The PDK used here is ASAP7 with modified .lib files: the timing, capacitance and power values were changed, while the .lef, .gds and wire RC files are unchanged. All results below are for the modified .lib, and differ from what the original PDK gives.

**config.mk**
```make
export PLATFORM = asap7
export DESIGN_NAME = arq_ctrl
export DESIGN_NICKNAME = d
export VERILOG_FILES = /design/src/rtl/arq_ctrl.sv
export SDC_FILE = /design/constraint.sdc
export NUM_CORES = 1
export LEC_CHECK = 0
export ABC_AREA = 1
export BUFFER_PORTS_ARGS = -buffer_cell BUFx2_ASAP7_75t_R
export CAP_MARGIN = 20
export CORE_MARGIN = 2.5
export CORE_UTILIZATION = 30
export CORNER = TC
export CTS_CLUSTER_SIZE = 14
export DETAILED_ROUTE_END_ITERATION = 8
export GPL_TIMING_DRIVEN = 0
export HOLD_SLACK_MARGIN = 6.0
export PLACE_DENSITY = 0.57
export SETUP_SLACK_MARGIN = 10.0
export SLEW_MARGIN = 20
export SYNTH_ARGS = -nofsm -noshare
export SYNTH_HDL_FRONTEND = slang
export SYNTH_SLANG_ARGS = --single-unit
export TC_NLDM_LIB_FILES = /design/modified/asap7sc7p5t_AO_RVT_TT_nldm_211120.lib /design/modified/asap7sc7p5t_INVBUF_RVT_TT_nldm_220122.lib /design/modified/asap7sc7p5t_OA_RVT_TT_nldm_211120.lib /design/modified/asap7sc7p5t_SIMPLE_RVT_TT_nldm_211120.lib /design/modified/asap7sc7p5t_SEQ_RVT_TT_nldm_220123.lib
```
**constraint.sdc**
```tcl
# times in ps, capacitances in fF
create_clock -name i_clk -period 280 [get_ports i_clk]
set_input_delay 56 -clock i_clk [delete_from_list [all_inputs] [get_ports i_clk]]
set_output_delay 56 -clock i_clk [all_outputs]
set_load 2 [all_outputs]
```
**src/rtl/arq_ctrl.sv**
```systemverilog
// Stop-and-wait ARQ scheduler: sequences each frame through send, ACK wait,
// replay and flush, and drives mapper hold, replay select and FIFO flush.
module arq_ctrl #(
    parameter int FRAME_LEN   = 64,
    parameter int TIMEOUT_CYC = 100000,
    parameter int MAX_RETRY   = 3
) (
    input  logic        i_clk,
    input  logic        i_rst_n,
    input  logic        i_arq_en,
    input  logic        i_frame_start,
    input  logic        i_byte_sent,
    input  logic        i_ack_valid,
    input  logic        i_ack_good,
    output logic        o_map_hold,
    output logic        o_replay,
    output logic        o_fifo_flush,
    output logic        o_send_complete,
    output logic        o_fail,
    output logic [3:0]  o_retry_cnt,
    output logic [15:0] o_good_cnt,
    output logic [2:0]  o_state
);

    typedef enum logic [2:0] {
        ST_IDLE   = 3'd0,
        ST_SEND   = 3'd1,
        ST_WAIT   = 3'd2,
        ST_REPLAY = 3'd3,
        ST_FLUSH  = 3'd4
    } state_t;

    localparam logic [11:0] LAST_BYTE = 12'(FRAME_LEN - 1);
    localparam logic [23:0] LAST_TICK = 24'(TIMEOUT_CYC - 1);
    localparam logic [3:0]  RETRY_MAX = 4'(MAX_RETRY);

    state_t      state_q, state_d;
    logic [11:0] byte_cnt_q, byte_cnt_d;
    logic [23:0] timer_q, timer_d;
    logic        arq_mode_q, arq_mode_d;
    logic [3:0]  retry_cnt_q, retry_cnt_d;
    logic [15:0] good_cnt_q, good_cnt_d;
    logic        send_complete_q, send_complete_d;
    logic        fail_q, fail_d;
    logic        map_hold_q, map_hold_d;
    logic        replay_q, replay_d;
    logic        fifo_flush_q, fifo_flush_d;

    always_ff @(posedge i_clk or negedge i_rst_n) begin
        if (!i_rst_n) begin
            state_q         <= ST_IDLE;
            byte_cnt_q      <= '0;
            timer_q         <= '0;
            arq_mode_q      <= 1'b0;
            retry_cnt_q     <= '0;
            good_cnt_q      <= '0;
            send_complete_q <= 1'b0;
            fail_q          <= 1'b0;
            map_hold_q      <= 1'b0;
            replay_q        <= 1'b0;
            fifo_flush_q    <= 1'b0;
        end else begin
            state_q         <= state_d;
            byte_cnt_q      <= byte_cnt_d;
            timer_q         <= timer_d;
            arq_mode_q      <= arq_mode_d;
            retry_cnt_q     <= retry_cnt_d;
            good_cnt_q      <= good_cnt_d;
            send_complete_q <= send_complete_d;
            fail_q          <= fail_d;
            map_hold_q      <= map_hold_d;
            replay_q        <= replay_d;
            fifo_flush_q    <= fifo_flush_d;
        end
    end

    always_comb begin
        state_d         = state_q;
        byte_cnt_d      = byte_cnt_q;
        timer_d         = timer_q;
        arq_mode_d      = arq_mode_q;
        retry_cnt_d     = retry_cnt_q;
        good_cnt_d      = good_cnt_q;
        send_complete_d = 1'b0;
        fail_d          = 1'b0;

        case (state_q)
            ST_IDLE: begin
                if (i_frame_start) begin
                    arq_mode_d = i_arq_en;
                    byte_cnt_d = '0;
                    state_d    = ST_SEND;
                end
            end
            ST_SEND: begin
                if (i_byte_sent) begin
                    if (byte_cnt_q == LAST_BYTE) begin
                        timer_d = '0;
                        state_d = arq_mode_q ? ST_WAIT : ST_FLUSH;
                    end else begin
                        byte_cnt_d = byte_cnt_q + 12'd1;
                    end
                end
            end
            ST_WAIT: begin
                timer_d = timer_q + 24'd1;
                // A received ACK/NAK takes priority over a coincident timeout.
                if (i_ack_valid && i_ack_good) begin
                    send_complete_d = 1'b1;
                    good_cnt_d      = good_cnt_q + 16'd1;
                    state_d         = ST_FLUSH;
                end else if (i_ack_valid || (timer_q == LAST_TICK)) begin
                    if (retry_cnt_q == RETRY_MAX) begin
                        fail_d  = 1'b1;
                        state_d = ST_FLUSH;
                    end else begin
                        retry_cnt_d = retry_cnt_q + 4'd1;
                        byte_cnt_d  = '0;
                        state_d     = ST_REPLAY;
                    end
                end
            end
            ST_REPLAY: begin
                if (i_byte_sent) begin
                    if (byte_cnt_q == LAST_BYTE) begin
                        timer_d = '0;
                        state_d = ST_WAIT;
                    end else begin
                        byte_cnt_d = byte_cnt_q + 12'd1;
                    end
                end
            end
            ST_FLUSH: begin
                retry_cnt_d = '0;
                state_d     = ST_IDLE;
            end
            default: begin
                state_d = ST_IDLE;
            end
        endcase
    end

    // Phase-decoded outputs are taken from the next state so they leave a flop.
    always_comb begin
        map_hold_d   = (state_d != ST_IDLE);
        replay_d     = (state_d == ST_REPLAY);
        fifo_flush_d = (state_d == ST_FLUSH);
    end

    assign o_map_hold      = map_hold_q;
    assign o_replay        = replay_q;
    assign o_fifo_flush    = fifo_flush_q;
    assign o_send_complete = send_complete_q;
    assign o_fail          = fail_q;
    assign o_retry_cnt     = retry_cnt_q;
    assign o_good_cnt      = good_cnt_q;
    assign o_state         = state_q;

endmodule

```
**asap7_excerpts/config.mk**
```make
# Excerpt of asap7/config.mk
# A value set with ?= is a default, which the design's own settings replace.
export DONT_USE_CELLS          = *x1p*_ASAP7* *xp*_ASAP7*
export DONT_USE_CELLS          += SDF* ICG*
export IO_PLACER_H             ?= M4
export IO_PLACER_V             ?= M5
export PLACE_DENSITY ?= 0.60
export MIN_ROUTING_LAYER       ?= M2
export MIN_CLK_ROUTING_LAYER   ?= M4
export MAX_ROUTING_LAYER       ?= M7
```
**asap7_excerpts/tech.lef**
```lef
# Excerpt of asap7/lef/asap7_tech_1x_201209.lef
LAYER M1
  TYPE ROUTING ;
  DIRECTION VERTICAL ;
  PITCH 0.036 ;
  WIDTH 0.018 ;
END M1
LAYER M2
  TYPE ROUTING ;
  DIRECTION HORIZONTAL ;
  WIDTH 0.018 ;
  PITCH 0.045 0.036 ;
END M2
LAYER M3
  TYPE ROUTING ;
  DIRECTION VERTICAL ;
  PITCH 0.036 ;
  WIDTH 0.018 ;
END M3
LAYER M4
  TYPE ROUTING ;
  DIRECTION HORIZONTAL ;
  PITCH 0.048 ;
  WIDTH 0.024 ;
END M4
LAYER M5
  TYPE ROUTING ;
  DIRECTION VERTICAL ;
  PITCH 0.048 ;
  WIDTH 0.024 ;
END M5
LAYER M6
  TYPE ROUTING ;
  DIRECTION HORIZONTAL ;
  PITCH 0.064 ;
  WIDTH 0.032 ;
END M6
LAYER M7
  TYPE ROUTING ;
  DIRECTION VERTICAL ;
  PITCH 0.064 ;
  WIDTH 0.032 ;
  TYPE ROUTING ;
  DIRECTION VERTICAL ;
END M7
# Excerpt of asap7/lef/asap7sc7p5t_28_R_1x_220121a.lef
SITE asap7sc7p5t
  CLASS CORE ;
  SIZE 0.054 BY 0.270 ;
END asap7sc7p5t
```
**asap7_excerpts/setRC.tcl**
```tcl
# Excerpt of asap7/setRC.tcl
# kohm/um and fF/um, for estimates until the routed wires are extracted.
set_layer_rc -layer M2 -resistance 4.62311E-02 -capacitance 1.84542E-01
set_layer_rc -layer M3 -resistance 3.63251E-02 -capacitance 1.53955E-01
set_layer_rc -layer M4 -resistance 2.03083E-02 -capacitance 1.89434E-01
set_layer_rc -layer M5 -resistance 1.93005E-02 -capacitance 1.71593E-01
set_layer_rc -layer M6 -resistance 1.18619E-02 -capacitance 1.76146E-01
set_layer_rc -layer M7 -resistance 1.25311E-02 -capacitance 1.47030E-01
set_wire_rc -signal -resistance 3.23151E-02 -capacitance 1.73323E-01
set_wire_rc -clock -resistance 5.13971E-02 -capacitance 1.44549E-01
```
**asap7_excerpts/modified/cells.lib**
```liberty
/* modified .lib (not the original values) */
/* An excerpt, not the whole library; the values are the modified ones that the flow read. It holds,
   for a selection of cell families, the type with the most instances after synthesis of the first
   run. Some cells of the worst setup path after layout of the first run are included. Delay tables
   are given for some arcs of that path, cut to the rows and columns near its slews and loads. Of an
   arc's conditions, only those that set its delay on the path are kept. The other tables are
   samples, cut to their first index points. All files have the units and conditions of the first.
   Everything else is left out. */
/* /design/modified/asap7sc7p5t_AO_RVT_TT_nldm_211120.lib (modified) */
library (asap7sc7p5t_AO_RVT_TT_nldm_211120) {
  delay_model : table_lookup;
  capacitive_load_unit (1,ff);
  leakage_power_unit : "1pW";
  time_unit : "1ps";
  voltage_unit : "1V";
  input_threshold_pct_fall : 50;
  input_threshold_pct_rise : 50;
  nom_voltage : 0.7;
  output_threshold_pct_fall : 50;
  output_threshold_pct_rise : 50;
  slew_lower_threshold_pct_fall : 10;
  slew_lower_threshold_pct_rise : 10;
  slew_upper_threshold_pct_fall : 90;
  slew_upper_threshold_pct_rise : 90;
  lu_table_template (delay_template_7x7_x1) {
    variable_1 : input_net_transition;
    variable_2 : total_output_net_capacitance;
  }
  cell (AO21x1_ASAP7_75t_R) {
    area : 0.08748;
    leakage_power () {
      value : 84.9331;
    }
    pin (Y) {
      direction : output;
      function : "(A1 * A2) + (B)";
      timing () {
        related_pin : "A1";
        timing_sense : positive_unate;
        timing_type : combinational;
        cell_rise (delay_template_7x7_x1) {
          index_1 ("5, 10, 20");
          index_2 ("0.72, 1.44, 2.88");
          values ( \
            "16.9968, 20.3328, 26.3947", \
            "18.1262, 21.4606, 27.5169", \
            "20.2007, 23.5387, 29.6073" \
          );
        }
      }
    }
    pin (A1) {
      direction : input;
      capacitance : 0.622748;
    }
    pin (A2) {
      direction : input;
      capacitance : 0.638422;
    }
    pin (B) {
      direction : input;
      capacitance : 0.639225;
    }
  }
}
/* /design/modified/asap7sc7p5t_INVBUF_RVT_TT_nldm_220122.lib (modified) */
library (asap7sc7p5t_INVBUF_RVT_TT_nldm_211120) {
  lu_table_template (delay_template_7x7_x1) {
    variable_1 : input_net_transition;
    variable_2 : total_output_net_capacitance;
  }
  cell (BUFx2_ASAP7_75t_R) {
    area : 0.0729;
    leakage_power () {
      value : 132.333;
    }
    pin (Y) {
      direction : output;
      function : "A";
    }
    pin (A) {
      direction : input;
      capacitance : 0.486194;
    }
  }
  cell (BUFx3_ASAP7_75t_R) {
    area : 0.08748;
    pin (Y) {
      direction : output;
      function : "A";
      timing () {
        related_pin : "A";
        timing_sense : positive_unate;
        timing_type : combinational;
        cell_fall (delay_template_7x7_x1) {
          index_1 ("10, 20, 40");
          index_2 ("5.76, 11.52, 23.04");
          values ( \
            "16.7833, 21.3874, 30.1486", \
            "19.3012, 23.7885, 32.5416", \
            "23.7484, 28.3696, 37.0402" \
          );
        }
      }
    }
    pin (A) {
      direction : input;
      capacitance : 0.572927;
    }
  }
  cell (INVx1_ASAP7_75t_R) {
    area : 0.04374;
    leakage_power () {
      value : 43.485;
    }
    pin (Y) {
      direction : output;
      function : "!A";
    }
    pin (A) {
      direction : input;
      capacitance : 0.557935;
    }
  }
  cell (INVx3_ASAP7_75t_R) {
    area : 0.0729;
    pin (Y) {
      direction : output;
      function : "!A";
      timing () {
        related_pin : "A";
        timing_sense : negative_unate;
        timing_type : combinational;
        cell_rise (delay_template_7x7_x1) {
          index_1 ("20, 40");
          index_2 ("5.76, 11.52, 23.04");
          values ( \
            "15.7236, 22.7104, 36.7396", \
            "21.348, 29.7171, 43.8208" \
          );
        }
      }
    }
    pin (A) {
      direction : input;
      capacitance : 1.59017;
    }
  }
}
/* /design/modified/asap7sc7p5t_OA_RVT_TT_nldm_211120.lib (modified) */
library (asap7sc7p5t_OA_RVT_TT_nldm_211120) {
  lu_table_template (delay_template_7x7_x1) {
    variable_1 : input_net_transition;
    variable_2 : total_output_net_capacitance;
  }
  cell (OAI21x1_ASAP7_75t_R) {
    area : 0.11664;
    leakage_power () {
      value : 102.262;
    }
    pin (Y) {
      direction : output;
      function : "(!A1 * !A2) + (!B)";
      timing () {
        related_pin : "B";
        timing_sense : negative_unate;
        timing_type : combinational;
        when : "(!A1 * A2)";
        cell_rise (delay_template_7x7_x1) {
          index_1 ("5, 10");
          index_2 ("0.72, 1.44");
          values ( \
            "4.70695, 5.90531", \
            "6.08202, 7.3803" \
          );
        }
      }
    }
    pin (A1) {
      direction : input;
      capacitance : 0.856548;
    }
    pin (A2) {
      direction : input;
      capacitance : 0.733423;
    }
    pin (B) {
      direction : input;
      capacitance : 0.963031;
    }
  }
}
/* /design/modified/asap7sc7p5t_SIMPLE_RVT_TT_nldm_211120.lib (modified) */
library (asap7sc7p5t_SIMPLE_RVT_TT_nldm_211120) {
  lu_table_template (delay_template_7x7_x1) {
    variable_1 : input_net_transition;
    variable_2 : total_output_net_capacitance;
  }
  power_lut_template (power_template_7x7_x1) {
    variable_1 : input_transition_time;
    variable_2 : total_output_net_capacitance;
  }
  cell (AND2x2_ASAP7_75t_R) {
    area : 0.08748;
    leakage_power () {
      value : 137.803;
    }
    pin (Y) {
      direction : output;
      function : "(A * B)";
      timing () {
        related_pin : "A";
        timing_sense : positive_unate;
        timing_type : combinational;
        cell_rise (delay_template_7x7_x1) {
          index_1 ("5, 10");
          index_2 ("1.44, 2.88, 5.76");
          values ( \
            "17.6594, 20.9158, 26.5735", \
            "18.7602, 22.0068, 27.6863" \
          );
        }
      }
    }
    pin (A) {
      direction : input;
      capacitance : 0.517159;
    }
    pin (B) {
      direction : input;
      capacitance : 0.563165;
    }
  }
  cell (NAND2x1_ASAP7_75t_R) {
    area : 0.08748;
    leakage_power () {
      value : 78.4625;
    }
    pin (Y) {
      direction : output;
      function : "(!A) + (!B)";
      internal_power () {
        related_pin : "B";
        rise_power (power_template_7x7_x1) {
          index_1 ("5, 10");
          index_2 ("0.72, 1.44, 2.88");
          values ( \
            "0.141543, 0.147174, 0.151734", \
            "0.135975, 0.140386, 0.145489" \
          );
        }
      }
    }
    pin (A) {
      direction : input;
      capacitance : 0.980281;
    }
    pin (B) {
      direction : input;
      capacitance : 0.980428;
    }
  }
  cell (NAND2x2_ASAP7_75t_R) {
    area : 0.1458;
    pin (Y) {
      direction : output;
      function : "(!A) + (!B)";
      timing () {
        related_pin : "A";
        timing_sense : negative_unate;
        timing_type : combinational;
        cell_rise (delay_template_7x7_x1) {
          index_1 ("40, 80");
          index_2 ("1.44, 2.88, 5.76");
          values ( \
            "12.0785, 14.4115, 18.2891", \
            "16.4747, 19.7683, 24.9924" \
          );
        }
      }
    }
    pin (A) {
      direction : input;
      capacitance : 1.90283;
    }
    pin (B) {
      direction : input;
      capacitance : 2.01912;
    }
  }
  cell (NOR2x1_ASAP7_75t_R) {
    area : 0.08748;
    leakage_power () {
      value : 92.731;
    }
    pin (Y) {
      direction : output;
      function : "(!A * !B)";
      timing () {
        related_pin : "B";
        timing_sense : negative_unate;
        timing_type : combinational;
        cell_fall (delay_template_7x7_x1) {
          index_1 ("5, 10, 20, 40");
          index_2 ("0.72, 1.44, 2.88");
          values ( \
            "5.65247, 7.54976, 11.1765", \
            "6.88628, 8.77169, 12.498", \
            "8.8784, 11.2739, 15.0989", \
            "11.6115, 14.8765, 19.9153" \
          );
        }
      }
    }
    pin (A) {
      direction : input;
      capacitance : 0.761034;
    }
    pin (B) {
      direction : input;
      capacitance : 0.773057;
    }
  }
  cell (OR3x1_ASAP7_75t_R) {
    area : 0.08748;
    leakage_power () {
      value : 58.284;
    }
    pin (Y) {
      direction : output;
      function : "(A) + (B) + (C)";
      timing () {
        related_pin : "A";
        timing_sense : positive_unate;
        timing_type : combinational;
        cell_rise (delay_template_7x7_x1) {
          index_1 ("5, 10");
          index_2 ("0.72, 1.44, 2.88");
          values ( \
            "7.98282, 9.819, 13.3084", \
            "8.98824, 10.8209, 14.3159" \
          );
        }
      }
    }
    pin (A) {
      direction : input;
      capacitance : 0.668405;
    }
    pin (B) {
      direction : input;
      capacitance : 0.62496;
    }
    pin (C) {
      direction : input;
      capacitance : 0.625283;
    }
  }
  cell (TIEHIx1_ASAP7_75t_R) {
    area : 0.04374;
    leakage_power () {
      value : 0.561173;
    }
    pin (H) {
      direction : output;
      function : "1";
    }
  }
  cell (XOR2x2_ASAP7_75t_R) {
    area : 0.16038;
    leakage_power () {
      value : 205.794;
    }
    pin (Y) {
      direction : output;
      function : "(A * !B) + (!A * B)";
      timing () {
        related_pin : "A";
        timing_sense : positive_unate;
        timing_type : combinational;
        when : "!B";
        cell_rise (delay_template_7x7_x1) {
          index_1 ("5, 10, 20");
          index_2 ("1.44, 2.88");
          values ( \
            "18.3659, 21.4806", \
            "19.3276, 22.4403", \
            "21.111, 24.2091" \
          );
        }
      }
      internal_power () {
        related_pin : "B";
        when : "!A";
        rise_power (power_template_7x7_x1) {
          index_1 ("5, 10, 20");
          index_2 ("1.44, 2.88");
          values ( \
            "0.156467, 0.16136", \
            "0.154252, 0.159416", \
            "0.15205, 0.156648" \
          );
        }
      }
    }
    pin (A) {
      direction : input;
      capacitance : 0.755086;
    }
    pin (B) {
      direction : input;
      capacitance : 0.797065;
    }
  }
}
/* /design/modified/asap7sc7p5t_SEQ_RVT_TT_nldm_220123.lib (modified) */
library (asap7sc7p5t_SEQ_RVT_TT_nldm_220123) {
  lu_table_template (delay_template_7x7) {
    variable_1 : input_net_transition;
    variable_2 : total_output_net_capacitance;
  }
  power_lut_template (passive_power_template_7x1) {
    variable_1 : input_transition_time;
  }
  cell (DFFASRHQNx1_ASAP7_75t_R) {
    area : 0.37908;
    leakage_power () {
      value : 251.043;
    }
    pin (QN) {
      direction : output;
      function : "IQN";
      timing () {
        related_pin : "CLK";
        timing_sense : non_unate;
        timing_type : rising_edge;
        cell_fall (delay_template_7x7) {
          index_1 ("10, 20, 40");
          index_2 ("2.88, 5.76");
          values ( \
            "60.672, 72.4896", \
            "63.6295, 75.4492", \
            "68.617, 80.4403" \
          );
        }
      }
    }
    pin (CLK) {
      direction : input;
      capacitance : 0.398093;
      internal_power () {
        when : "(!D * !RESETN * !SETN * !QN)";
        rise_power (passive_power_template_7x1) {
          index_1 ("5, 10");
          values ( \
            "0.277695, 0.274672" \
          );
        }
      }
    }
    pin (D) {
      direction : input;
      capacitance : 0.483044;
    }
    pin (RESETN) {
      direction : input;
      capacitance : 0.636219;
    }
    pin (SETN) {
      direction : input;
      capacitance : 0.928327;
    }
    ff (IQN,IQNN) {
      clear : "!SETN";
      clocked_on : "CLK";
      next_state : "!D";
      preset : "!RESETN";
    }
  }
}
```
The following results are with the modified .lib, not the original.
# Use of the excerpt's cells after synthesis of the first run
[synth_cell_usage]
columns = ["cell_type", "count", "area_um2"]
rows = [
  ["DFFASRHQNx1", 64, 24.261],
  ["NAND2x1", 62, 5.424],
  ["INVx1", 58, 2.537],
  ["NOR2x1", 45, 3.937],
  ["OAI21x1", 34, 3.966],
  ["XOR2x2", 27, 4.330],
  ["OR3x1", 24, 2.100],
  ["AO21x1", 6, 0.525],
  ["BUFx2", 6, 0.437],
  ["AND2x2", 5, 0.437],
  ["INVx3", 4, 0.292],
  ["NAND2x2", 3, 0.437],
  ["BUFx3", 2, 0.175],
  ["TIEHIx1", 1, 0.044],
  ["other types (19)", 92, 11.781],
  ["all cells", 433, 60.682],
]

# Worst setup path after layout of the first run, arc by arc
# Loads are pin plus wire capacitance. Wire resistance can move a delay away from a plain table lookup.
[layout_path_start]
kind = "register -> register"
launch_clk_at_ps = 40.2
[layout_path_arcs]
columns = ["cell_type", "pins", "edge_in_out", "input_wire_delay_ps", "input_slew_ps", "load_cap_fF", "cell_delay_ps"]
rows = [
  ["DFFASRHQNx1", "CLK to QN", "rise to fall", 0.0, 13.2, 4.76, 69.2],
  ["NAND2x2", "A to Y", "fall to rise", 0.3, 46.7, 3.67, 16.3],
  ["NOR2x1", "B to Y", "rise to fall", 0.3, 17.6, 1.68, 11.3],
  ["BUFx3", "A to Y", "fall to fall", 0.1, 13.3, 12.71, 22.3],
  ["INVx3", "A to Y", "fall to rise", 1.6, 24.9, 9.90, 21.9],
  ["NOR2x2", "A to Y", "rise to fall", 0.3, 32.6, 9.16, 22.8],
  ["NOR2x2", "B to Y", "fall to rise", 2.4, 33.3, 2.84, 14.3],
  ["BUFx3", "A to Y", "rise to rise", 0.1, 17.4, 9.60, 21.1],
  ["NAND2x1", "B to Y", "rise to fall", 1.5, 23.9, 1.15, 7.1],
  ["OAI21x1", "B to Y", "fall to rise", 0.1, 8.2, 0.54, 5.3],
]
[layout_capture]
arrival_time_ps = 258.4
t_required_ps = 304.2
setup_slack_ps = 45.8

The following results are with the modified .lib, not the original.
==> results.py, run 1 <==
metrics = {
    "status": {
        "status": "complete, no violations",
    },
    "route": {
        "drtAntennaViolNets": 0,
        "vias": 3837,
        "drt_iter0_drc": 104,
        "routedWlPerCell_um": 1.76,
        "routed_wirelength_um": 1140,
        "dr.pass1.iters": 2,
        "drc": 0,
        "via_per_inst": 5.94,
    },
    "layout": {
        "final_cells": 646,
        "fin_nets": 548,
        "antennaDiodeCount": 0,
        "syn_to_final_growth_pct": 16.5,
        "drive_gt1_share_pct": 24.6,
    },
    "clock_tree": {
        "h-tree-depth": 3,
        "cts_root_buffer": "BUFx4",
        "cts_hold_buf": 0,
        "cts_setup_buffers": 0,
        "cts_resized": 0,
        "clk_path_buf_depth": 2,
        "clkSinkCount": 64,
        "path_clk_slew_ps": 13,
        "clk_latency_ps": 41,
        "cts_tree": "done",
        "cts_buffers": 9,
    },
    "worst_hold_path": {
        "holdPathStages": 2,
        "hold_path.class": "in -> reg",
        "min_to": "arq_mode_q$_DFFE_PN0P_",
        "hp-start": "i_arq_en",
    },
    "floorplanning": {
        "die_x_um": 19.2,
        "num_rows": 51,
        "start_util_pct": 31.1,
        "die_h_um": 19.2,
        "ios": 35,
        "die_area_um2": 369,
        "fp.coreArea_um2": 195,
    },
    "timing": {
        "period_needed_ps": 234,
        "finalCritPeriodShare_pct": 83.7,
        "hold_viol_final": 0,
        "clock_skew_ps": 2.48,
        "slew_viol_final": 0,
        "relSlewSlack_pct": 35.3,
        "rsz0062_at_grt": "false",
        "max_slew.worst_pin.slew_ps": 207,
        "setup_viol": 0,
        "timing.final.ws_setup_ps": 45.8,
        "max_freq_mhz": 4270,
        "hold_slack_ps": 31.8,
        "setup_tns_ps": 0,
    },
    "grt": {
        "grt_max_degree": 65,
        "track_usage_pct": 3.92,
        "grt_pass1_vias": 3670,
        "grt_overflow_total": 0,
        "grt_pass1_wl_um": 1850,
    },
    "setup_path": {
        "r2r_cells": 9,
        "critPathKind": "reg -> reg",
        "cp.required_ps": 304,
        "crit_chain": "NAND2x2 -> NOR2x1 -> BUFx3 -> INVx3 -> NOR2x2 -> NOR2x2 -> BUFx3 -> NAND2x1 -> OAI21x1",
        "r2r_end": "byte_cnt_q[6]$_DFFE_PN0P_",
        "r2r-start": "o_state[0]$_DFF_PN0_",
        "worstSetupStartpointType": "flip-flop",
        "cp_max_fo": 10,
        "critPathArrivalTime_ps": 258,
        "regToRegSetupSlack_ps": 46,
        "max_stage_delay_ps": 69,
        "cp-end-kind": "flip-flop",
        "path_delay_family": "simple AND/OR/NAND/NOR gates",
        "path_buf_inv": 3,
        "worst_path_max_delay_cell": "DFFASRHQNx1",
    },
    "placement": {
        "gp_routability_congestion": 0.518,
        "post-place-cells": 632,
        "dp_hpwl_um": 873,
        "port_buffers": 34,
        "post-place-ws_ps": 45.6,
    },
    "synth": {
        "yosysWarnings": 1,
        "synthCells": 433,
        "ys_seq_area_share_pct": 40.0,
        "synth_area_um2": 60.7,
        "yosys_most_used_dff": "DFFASRHQNx1",
        "ys_ff_latch": 64,
        "async_flop_share_pct": 100,
        "yosysUniqueCellTypes": 33,
        "syn_area_per_cell_um2": 0.140,
    },
    "pwr": {
        "peakVddDrop_uv": 2200,
        "pwr_density_cell_nw_per_um2": 7620,
        "leakage_nw": 51.6,
    },
    "flow_run": {
        "drv_cap": 0,
    },
}
## kinds of logic after synthesis
group	count (synthesis)	synth area share [%]
and+or+nand+nor	186	30.7
buffers and inverters	83	7.54
other	1	0.0721
DFF	64	40.0
AOI/OAI and AO/OA	64	12.5
xor gates and xnor gates	35	9.25
## cells in the final DEF (no fill, tap or decap), types with 4 or more instances in the layout
cell type	n
DFFASRHQNx1	64
TIEHIx1	64
NAND2x1	62
INVx1	58
NOR2x1	45
BUFx2	40
OAI21x1	34
XOR2x2	27
OR3x1	24
NAND3x1	13
OAI22x1	13
OR4x1	10
BUFx4	9
NOR3x1	8
XNOR2x2	8
INVx2	7
OA21x2	7
AO21x1	6
OR2x2	5
AND2x2	5
INVx3	4
NOR2x2	4
AND3x1	4
## synth_stat cells (6+ instances only)
cell type | number | area [µm²]
DFFASRHQNx1 | 64 | 24.3
NAND2x1 | 62 | 5.42
INVx1 | 58 | 2.54
NOR2x1 | 45 | 3.94
OAI21x1 | 34 | 3.97
XOR2x2 | 27 | 4.33
OR3x1 | 24 | 2.10
NAND3x1 | 13 | 2.08
OAI22x1 | 13 | 1.90
OR4x1 | 10 | 1.02
NOR3x1 | 8 | 1.28
XNOR2x2 | 8 | 1.28
INVx2 | 7 | 0.408
OA21x2 | 7 | 0.714
AO21x1 | 6 | 0.525
BUFx2 | 6 | 0.437
## where the power goes
part           internal [mW]  total [mW]  switching [mW]
logic                 0.0441       0.103          0.0586
clock network         0.0880       0.175          0.0872
registers              0.241       0.261          0.0199
## worst max-delay path by stage
stage                                       start                   endpoint  slack, ps  cells past startpoint
after floorplan            o_fifo_flush$_DFF_PN0_    timer_q[11]$_DFFE_PN0P_         61                      9
after global placement    timer_q[14]$_DFFE_PN0P_  byte_cnt_q[6]$_DFFE_PN0P_         46                      9
after detailed placement  timer_q[17]$_DFFE_PN0P_  byte_cnt_q[6]$_DFFE_PN0P_         46                      9
after CTS                    o_state[0]$_DFF_PN0_  byte_cnt_q[6]$_DFFE_PN0P_         47                      9
after global routing         o_state[0]$_DFF_PN0_  byte_cnt_q[6]$_DFFE_PN0P_         36                      9
final                        o_state[0]$_DFF_PN0_  byte_cnt_q[6]$_DFFE_PN0P_         46                      9
## per-layer routing
metal  vias to the layer above  track usage [%]  wire (µm)
M4                          39             1.44         83
M2                        2160             8.57        466
M7                           -                0          0
M6                           0                0          0
M1                        1521                -          -
M5                           0             1.49         36
M3                         117             7.64        552
## registers in the layout, indices dropped and copies added, names as in the netlist
name	count
timer_q	24
o_map_hold	1
o_fail	1
o_state	2
o_retry_cnt	4
byte_cnt_q	12
o_send_complete	1
o_replay	1
o_good_cnt	16
o_fifo_flush	1
arq_mode_q	1
## through the flow
stage,util (%),total power [mW],cell area (µm²)
floorplan,-,0.353,63.4
global placement,35.4,0.367,68.9
detailed placement,35.4,0.369,68.9
CTS,36.3,0.545,70.7
global route,36.3,0.563,70.7
finish,36.3,0.539,70.7
## final cells by class
type / instances / area (µm²)
well taps: 102 / 2.97
tie cells: 64 / 2.80
clock buffers: 13 / 1.71
multi-input cells: 285 / 31.8
clock inverters: 1 / 0.0875
plain buffers: 13 / 1.25
repair buffers: 34 / 2.48
flip-flops and latches: 64 / 24.3
fillers: 944 / 124
inverters: 70 / 3.32
Note: power is estimated with default switching activity, not from simulation.
==> run 2: changes to the inputs <==
--- a/config.mk
+++ b/config.mk
@@ -5,7 +5,7 @@
 export SDC_FILE = /design/constraint.sdc
 export NUM_CORES = 1
 export LEC_CHECK = 0
-export ABC_AREA = 1
+export ABC_AREA = 0
 export BUFFER_PORTS_ARGS = -buffer_cell BUFx2_ASAP7_75t_R
 export CAP_MARGIN = 20
 export CORE_MARGIN = 2.5
==> constraint.sdc (replaced) <==
# times in ps, capacitances in fF
create_clock -name i_clk -period 240 [get_ports i_clk]
set_input_delay 48 -clock i_clk [delete_from_list [all_inputs] [get_ports i_clk]]
set_output_delay 48 -clock i_clk [all_outputs]
set_load 2 [all_outputs]
The following results are with the modified .lib, not the original.
==> results.py, run 2 <==
metrics = {
    "status": {
        "status": "finished, violations left",
        "violations": "setup timing",
    },
    "grt": {
        "grt_pass1_wl_um": 1820,
        "busiest_layer": "M2",
        "grt_overflow_total": 0,
        "m2_usage_pct": 9.02,
        "grt_pass1_vias": 3607,
        "m3_usage_pct": 8.12,
        "grt_use_m4_pct": 1.76,
        "grt_max_degree": 65,
        "track_usage_pct": 4.14,
    },
    "synth": {
        "synth_top_area_share_pct": 45.4,
        "synth_common_cells": "DFFASRHQNx1, INVx1, OA21x2, NAND2x1, OR3x1",
        "ys_ff_latch": 64,
        "synth_area_leader_cell": "DFFASRHQNx1",
        "yosysMostFrequentCell": "DFFASRHQNx1",
        "ys_seq_area_share_pct": 45.4,
        "netlist_top_cells_area": "DFFASRHQNx1, OA21x2, INVx1",
        "async_flop_share_pct": 100,
        "syn_area_per_cell_um2": 0.143,
        "yosysUniqueCellTypes": 39,
        "yosysWarnings": 1,
        "yosys_most_used_dff": "DFFASRHQNx1",
        "synth_area_um2": 53.5,
        "synthCells": 374,
    },
    "layout": {
        "register_area_um2": 24.3,
        "regMostFlops": "timer_q",
        "fin_util_pct": 39.7,
        "fill_cells": 860,
        "largest_reg_flops": 24,
        "final_cell_mix": "DFFASRHQNx1, TIEHIx1, INVx1",
        "multiInputGateArea_um2": 26.3,
        "drive_gt1_share_pct": 37.1,
        "final_cell_area_um2": 68.3,
        "antennaDiodeCount": 0,
        "fin_nets": 531,
        "syn_to_final_growth_pct": 27.7,
    },
    "setup_path": {
        "r2r_end": "timer_q[20]$_DFFE_PN0P_",
        "max_stage_delay_ps": 53,
        "cp-end-kind": "flip-flop",
        "r2r-start": "byte_cnt_q[6]$_DFFE_PN0P_",
        "critPathKind": "reg -> reg",
        "regToRegSetupSlack_ps": -19,
        "r2r_cells": 7,
        "critPathArrivalTime_ps": 286,
        "worst_path_max_delay_cell": "DFFASRHQNx1",
        "crit_chain": "BUFx6f -> AND4x1 -> AND4x2 -> AO21x2 -> AND4x2 -> AND4x1 -> OR2x2",
        "cp_max_fo": 5,
        "worstSetupStartpointType": "flip-flop",
        "cp.required_ps": 268,
    },
    "route": {
        "dr.pass1.iters": 4,
        "vias": 3893,
        "drc": 0,
        "via_per_inst": 6.23,
        "routed_wirelength_um": 1130,
        "drt_iter0_drc": 97,
        "routedWlPerCell_um": 1.81,
        "drtAntennaViolNets": 0,
    },
    "placement": {
        "dp_hpwl_um": 797,
        "gp_routability_congestion": 0.549,
        "dpl_cell_area_um2": 61.8,
        "port_buffers": 34,
    },
    "timing": {
        "hold_viol_final": 0,
        "setup_viol": 27,
        "max_freq_mhz": 3870,
        "slew_viol_final": 0,
        "finalCritPeriodShare_pct": 108,
        "clock_skew_ps": 3.47,
        "period_needed_ps": 259,
        "relSlewSlack_pct": 40.3,
        "rsz0062_at_grt": "true",
        "timing.final.ws_setup_ps": -18.6,
        "max_slew.worst_pin.slew_ps": 191,
    },
    "pwr": {
        "p_seq_share_pct": 40.0,
        "leakage_nw": 47.7,
        "p_clk_share_pct": 20.1,
        "switching_share_pct": 39.8,
        "peakVddDrop_uv": 3640,
        "switching_power_mw": 0.403,
        "pwr_density_cell_nw_per_um2": 14800,
        "p_int_mw": 0.610,
        "comb_power_share_pct": 39.9,
    },
    "clock_tree": {
        "cts_tree": "done",
        "clk_latency_ps": 43,
        "h-tree-depth": 3,
        "clkSinkCount": 64,
        "cts_root_buffer": "BUFx4",
        "clk_path_buf_depth": 2,
        "cts_buffers": 9,
        "cts_hold_buf": 0,
        "path_clk_slew_ps": 16,
    },
    "floorplanning": {
        "fp.coreArea_um2": 172,
        "die_x_um": 18.3,
        "ios": 35,
        "die_area_um2": 337,
        "start_util_pct": 31.0,
        "num_rows": 48,
        "die_h_um": 18.3,
    },
    "worst_hold_path": {
        "hold_path.class": "in -> reg",
        "holdPathStages": 2,
        "hp-start": "i_arq_en",
        "min_to": "arq_mode_q$_DFFE_PN0P_",
    },
    "flow_run": {
        "drv_cap": 0,
    },
}
==> run 2: worst max path at each step <==
stage | startpoint | to | slack [ps]
after floorplan | byte_cnt_q[9]$_DFFE_PN0P_ | timer_q[22]$_DFFE_PN0P_ | -15
after global placement | byte_cnt_q[9]$_DFFE_PN0P_ | timer_q[14]$_DFFE_PN0P_ | -31
after detailed placement | byte_cnt_q[9]$_DFFE_PN0P_ | timer_q[14]$_DFFE_PN0P_ | -31
after CTS | byte_cnt_q[6]$_DFFE_PN0P_ | timer_q[20]$_DFFE_PN0P_ | -21
after global routing | byte_cnt_q[8]$_DFFE_PN0P_ | timer_q[22]$_DFFE_PN0P_ | -23
final | byte_cnt_q[6]$_DFFE_PN0P_ | timer_q[20]$_DFFE_PN0P_ | -19
==> run 2: area by class of cell <==
| class | instances | share of cell area (%) |
|---|---|---|
| clock buffers | 11 | 1.94 |
| plain buffers | 14 | 2.03 |
| multi-input cells | 243 | 38.5 |
| flip-flops and latches | 64 | 35.5 |
| well taps | 96 | 4.10 |
| tie cells | 64 | 4.10 |
| inverters | 52 | 3.40 |
| clock inverters | 5 | 0.662 |
| repair buffers | 76 | 9.78 |
==> run 2: routing by layer <==
metal  wire length (µm)  part of all wire (%)  up-vias
M7                    0                     0        -
M6                    0                     0        0
M5                   40                   3.5        0
M4                   71                   6.3       51
M3                  558                    49      158
M2                  459                    41     2168
M1                    -                     -     1516
==> run 2: worst max-delay path, delay by kind of cell, from the launching register on <==
kind,cells,cell delay [ps]
AOI/OAI and AO/OA,1,28
buffers and inverters,1,13
DFF,1,53
and+or+nand+nor,5,147
==> run 2: cells by family after synthesis <==
| family | count (synthesis) | share of synthesized area (%) |
|---|---|---|
| and+or+nand+nor | 142 | 25.4 |
| DFF | 64 | 45.4 |
| AOI/OAI and AO/OA | 87 | 18.5 |
| other | 1 | 0.0818 |
| xor gates and xnor gates | 14 | 4.23 |
| buffers and inverters | 66 | 6.41 |
==> run 2: power groups by stage <==
stage,clock [mW],combinational (mW),sequential (mW)
after floorplan,0,0.271,0.415
after global placement,0,0.331,0.424
after detailed placement,0,0.334,0.425
after CTS,0.209,0.394,0.405
after global routing,0.220,0.429,0.411
final,0.204,0.404,0.405
==> run 2: timing repair <==
| action | 4_1_cts | 5_1_grt |
|---|---|---|
| endpoints found under the setup margin | 41 | 43 |
| pin swaps | 17 | 20 |
| cloned | 2 | 0 |
| setup buffers | 25 | 15 |
| gates resized for setup | 14 | 7 |
==> run 2: stage by stage <==
step / total power, mW / worst slack [ps] / hold slack, ps / TNS, ps / std cells
floorplan: 0.686 / -15.1 / 29.4 / -87.3 / 437
global placement: 0.754 / -30.8 / 51.4 / -449 / 567
detailed placement: 0.760 / -30.7 / 52.1 / -466 / 567
CTS: 1.01 / -20.6 / 22.5 / -250 / 610
global route: 1.06 / -23.2 / 20.9 / -418 / 625
finish: 1.01 / -18.6 / 23.6 / -256 / 625
==> run 3: changes to the inputs <==
--- a/config.mk
+++ b/config.mk
@@ -13,7 +13,6 @@
 export CORNER = TC
 export CTS_CLUSTER_SIZE = 14
 export DETAILED_ROUTE_END_ITERATION = 8
-export GPL_TIMING_DRIVEN = 0
 export HOLD_SLACK_MARGIN = 6.0
 export PLACE_DENSITY = 0.57
 export SETUP_SLACK_MARGIN = 10.0
The following results are with the modified .lib, not the original.
==> results.py, run 3 (synthesis gave the netlist of run 2 again) <==
metrics = {
    "status": {
        "status": "complete, no violations",
    },
    "worst_hold_path": {
        "hold_path.class": "in -> async",
    },
    "route": {
        "dr.pass1.iters": 2,
        "routedWlPerCell_um": 1.78,
        "routed_wirelength_um": 1140,
        "drtAntennaViolNets": 0,
        "drc": 0,
        "via_per_inst": 6.26,
        "drt_iter0_drc": 95,
        "vias": 3998,
    },
    "flow_run": {
        "drv_cap": 0,
    },
    "grt": {
        "grt_pass1_wl_um": 1840,
        "grt_max_degree": 45,
        "grt_pass1_vias": 3709,
        "track_usage_pct": 4.10,
        "grt_overflow_total": 0,
    },
    "clock_tree": {
        "cts_buffers": 9,
        "cts_tree": "done",
        "h-tree-depth": 3,
        "cts_hold_buf": 0,
        "clk_path_buf_depth": 2,
        "cts_root_buffer": "BUFx4",
        "clkSinkCount": 64,
        "path_clk_slew_ps": 15,
        "clk_latency_ps": 41,
    },
    "timing": {
        "finalCritPeriodShare_pct": 99.6,
        "max_slew.worst_pin.slew_ps": 136,
        "hold_viol_final": 0,
        "max_freq_mhz": 4180,
        "setup_viol": 0,
        "setup_tns_ps": 0,
        "hold_slack_ps": 19.4,
        "timing.final.ws_setup_ps": 0.885,
        "period_needed_ps": 239,
        "relSlewSlack_pct": 57.5,
        "clock_skew_ps": 2.62,
        "slew_viol_final": 0,
        "rsz0062_at_grt": "true",
    },
    "pwr": {
        "switching_share_pct": 39.3,
        "p_int_mw": 0.625,
        "comb_power_share_pct": 42.2,
        "p_clk_share_pct": 19.8,
        "pwr_density_cell_nw_per_um2": 14900,
        "p_seq_share_pct": 38.0,
        "switching_power_mw": 0.404,
        "peakVddDrop_uv": 3130,
        "leakage_nw": 49.0,
        "power.total_mw": 1.03,
    },
    "floorplanning": {
        "ios": 35,
        "start_util_pct": 31.0,
        "die_area_um2": 337,
        "die_h_um": 18.3,
        "num_rows": 48,
        "fp.coreArea_um2": 172,
        "die_x_um": 18.3,
    },
    "layout": {
        "fin_nets": 545,
        "regMostFlops": "timer_q",
        "fill_cells": 840,
        "antennaDiodeCount": 0,
        "final_cell_mix": "DFFASRHQNx1, TIEHIx1, BUFx3",
        "register_area_um2": 24.3,
        "multiInputGateArea_um2": 26.2,
        "largest_reg_flops": 24,
        "syn_to_final_growth_pct": 29.1,
        "drive_gt1_share_pct": 38.7,
    },
    "setup_path": {
        "r2r-start": "byte_cnt_q[7]$_DFFE_PN0P_",
        "critPathArrivalTime_ps": 265,
        "cp-end-kind": "flip-flop",
        "critPathKind": "reg -> reg",
        "cp_max_fo": 4,
        "cp.required_ps": 266,
        "critPathLaunch": "byte_cnt_q[7]$_DFFE_PN0P_",
        "worstSetupStartpointType": "flip-flop",
    },
    "placement": {
        "dp_hpwl_um": 863,
        "port_buffers": 34,
        "post-place-ws_ps": 2.63,
        "gp_routability_congestion": 0.533,
    },
}
-- run 3: repair_timing --
action / 4_1_cts / 5_1_grt
resized for setup: 2 / 9
setup buffers: 4 / 8
pin swaps: 10 / 23
setup endpoints to repair: 16 / 39
-- run 3: layout make-up --
cell class | instances | area share [%]
timing repair buffer | 104 | 12.9
multi-input combinational | 243 | 37.9
inverter | 52 | 3.32
tie | 64 | 4.06
clock buffer | 11 | 1.92
clock inverter | 5 | 0.655
sequential | 64 | 35.2
tap | 96 | 4.06
-- run 3: worst paths after layout --
kind                                              endpoint  slack (ps)  cells past startpoint
worst max-delay path               timer_q[20]$_DFFE_PN0P_         0.9                      6
worst min-delay path                timer_q[7]$_DFFE_PN0P_          19                      1
worst max register to register     timer_q[20]$_DFFE_PN0P_         0.9                      6
worst min register to register      timer_q[6]$_DFFE_PN0P_          58                      2
max in group asynchronous       o_good_cnt[12]$_DFFE_PN0P_         143                      2
min in group i_clk                  arq_mode_q$_DFFE_PN0P_          25                      2
-- run 3: through the flow --
| stage | util (%) | instances | cell area [µm²] |
|---|---|---|---|
| 2_1_floorplan | - | 437 | 56.6 |
| 6_report | 40.1 | 639 | 69.0 |
| 3_5_place_dp | 38.2 | 611 | 65.8 |
| 4_1_cts | 39.5 | 631 | 67.9 |
| 3_3_place_gp | 38.2 | 611 | 65.8 |
| 5_1_grt | 40.1 | 639 | 69.0 |
-- run 3: power by group through the flow --
stage	clock, mW	sequential, mW	combinational, mW
3_3_place_gp	0	0.397	0.419
4_1_cts	0.207	0.392	0.427
3_5_place_dp	0	0.398	0.422
5_1_grt	0.217	0.397	0.462
6_report	0.203	0.391	0.435
2_1_floorplan	0	0.415	0.271
-- run 3: worst max-delay path, stage by stage (launching register included) --
cell and delay [ps]:
DFFASRHQNx1 52, AND4x1 33, AND4x2 33, AO21x2 27, AND4x2 38, AND4x1 28, OR2x2 11
-- run 3: metal layers --
layer / global-route usage, % / routed length (µm) / vias up / share of wire (%)
M4: 1.34 / 64 / 38 / 5.6
M3: 8.15 / 580 / 157 / 51
M1: - / - / 1545 / -
M2: 9.37 / 463 / 2258 / 41
M7: 0 / 0 / - / 0
M6: 0 / 0 / 0 / 0
M5: 1.04 / 29 / 0 / 2.6
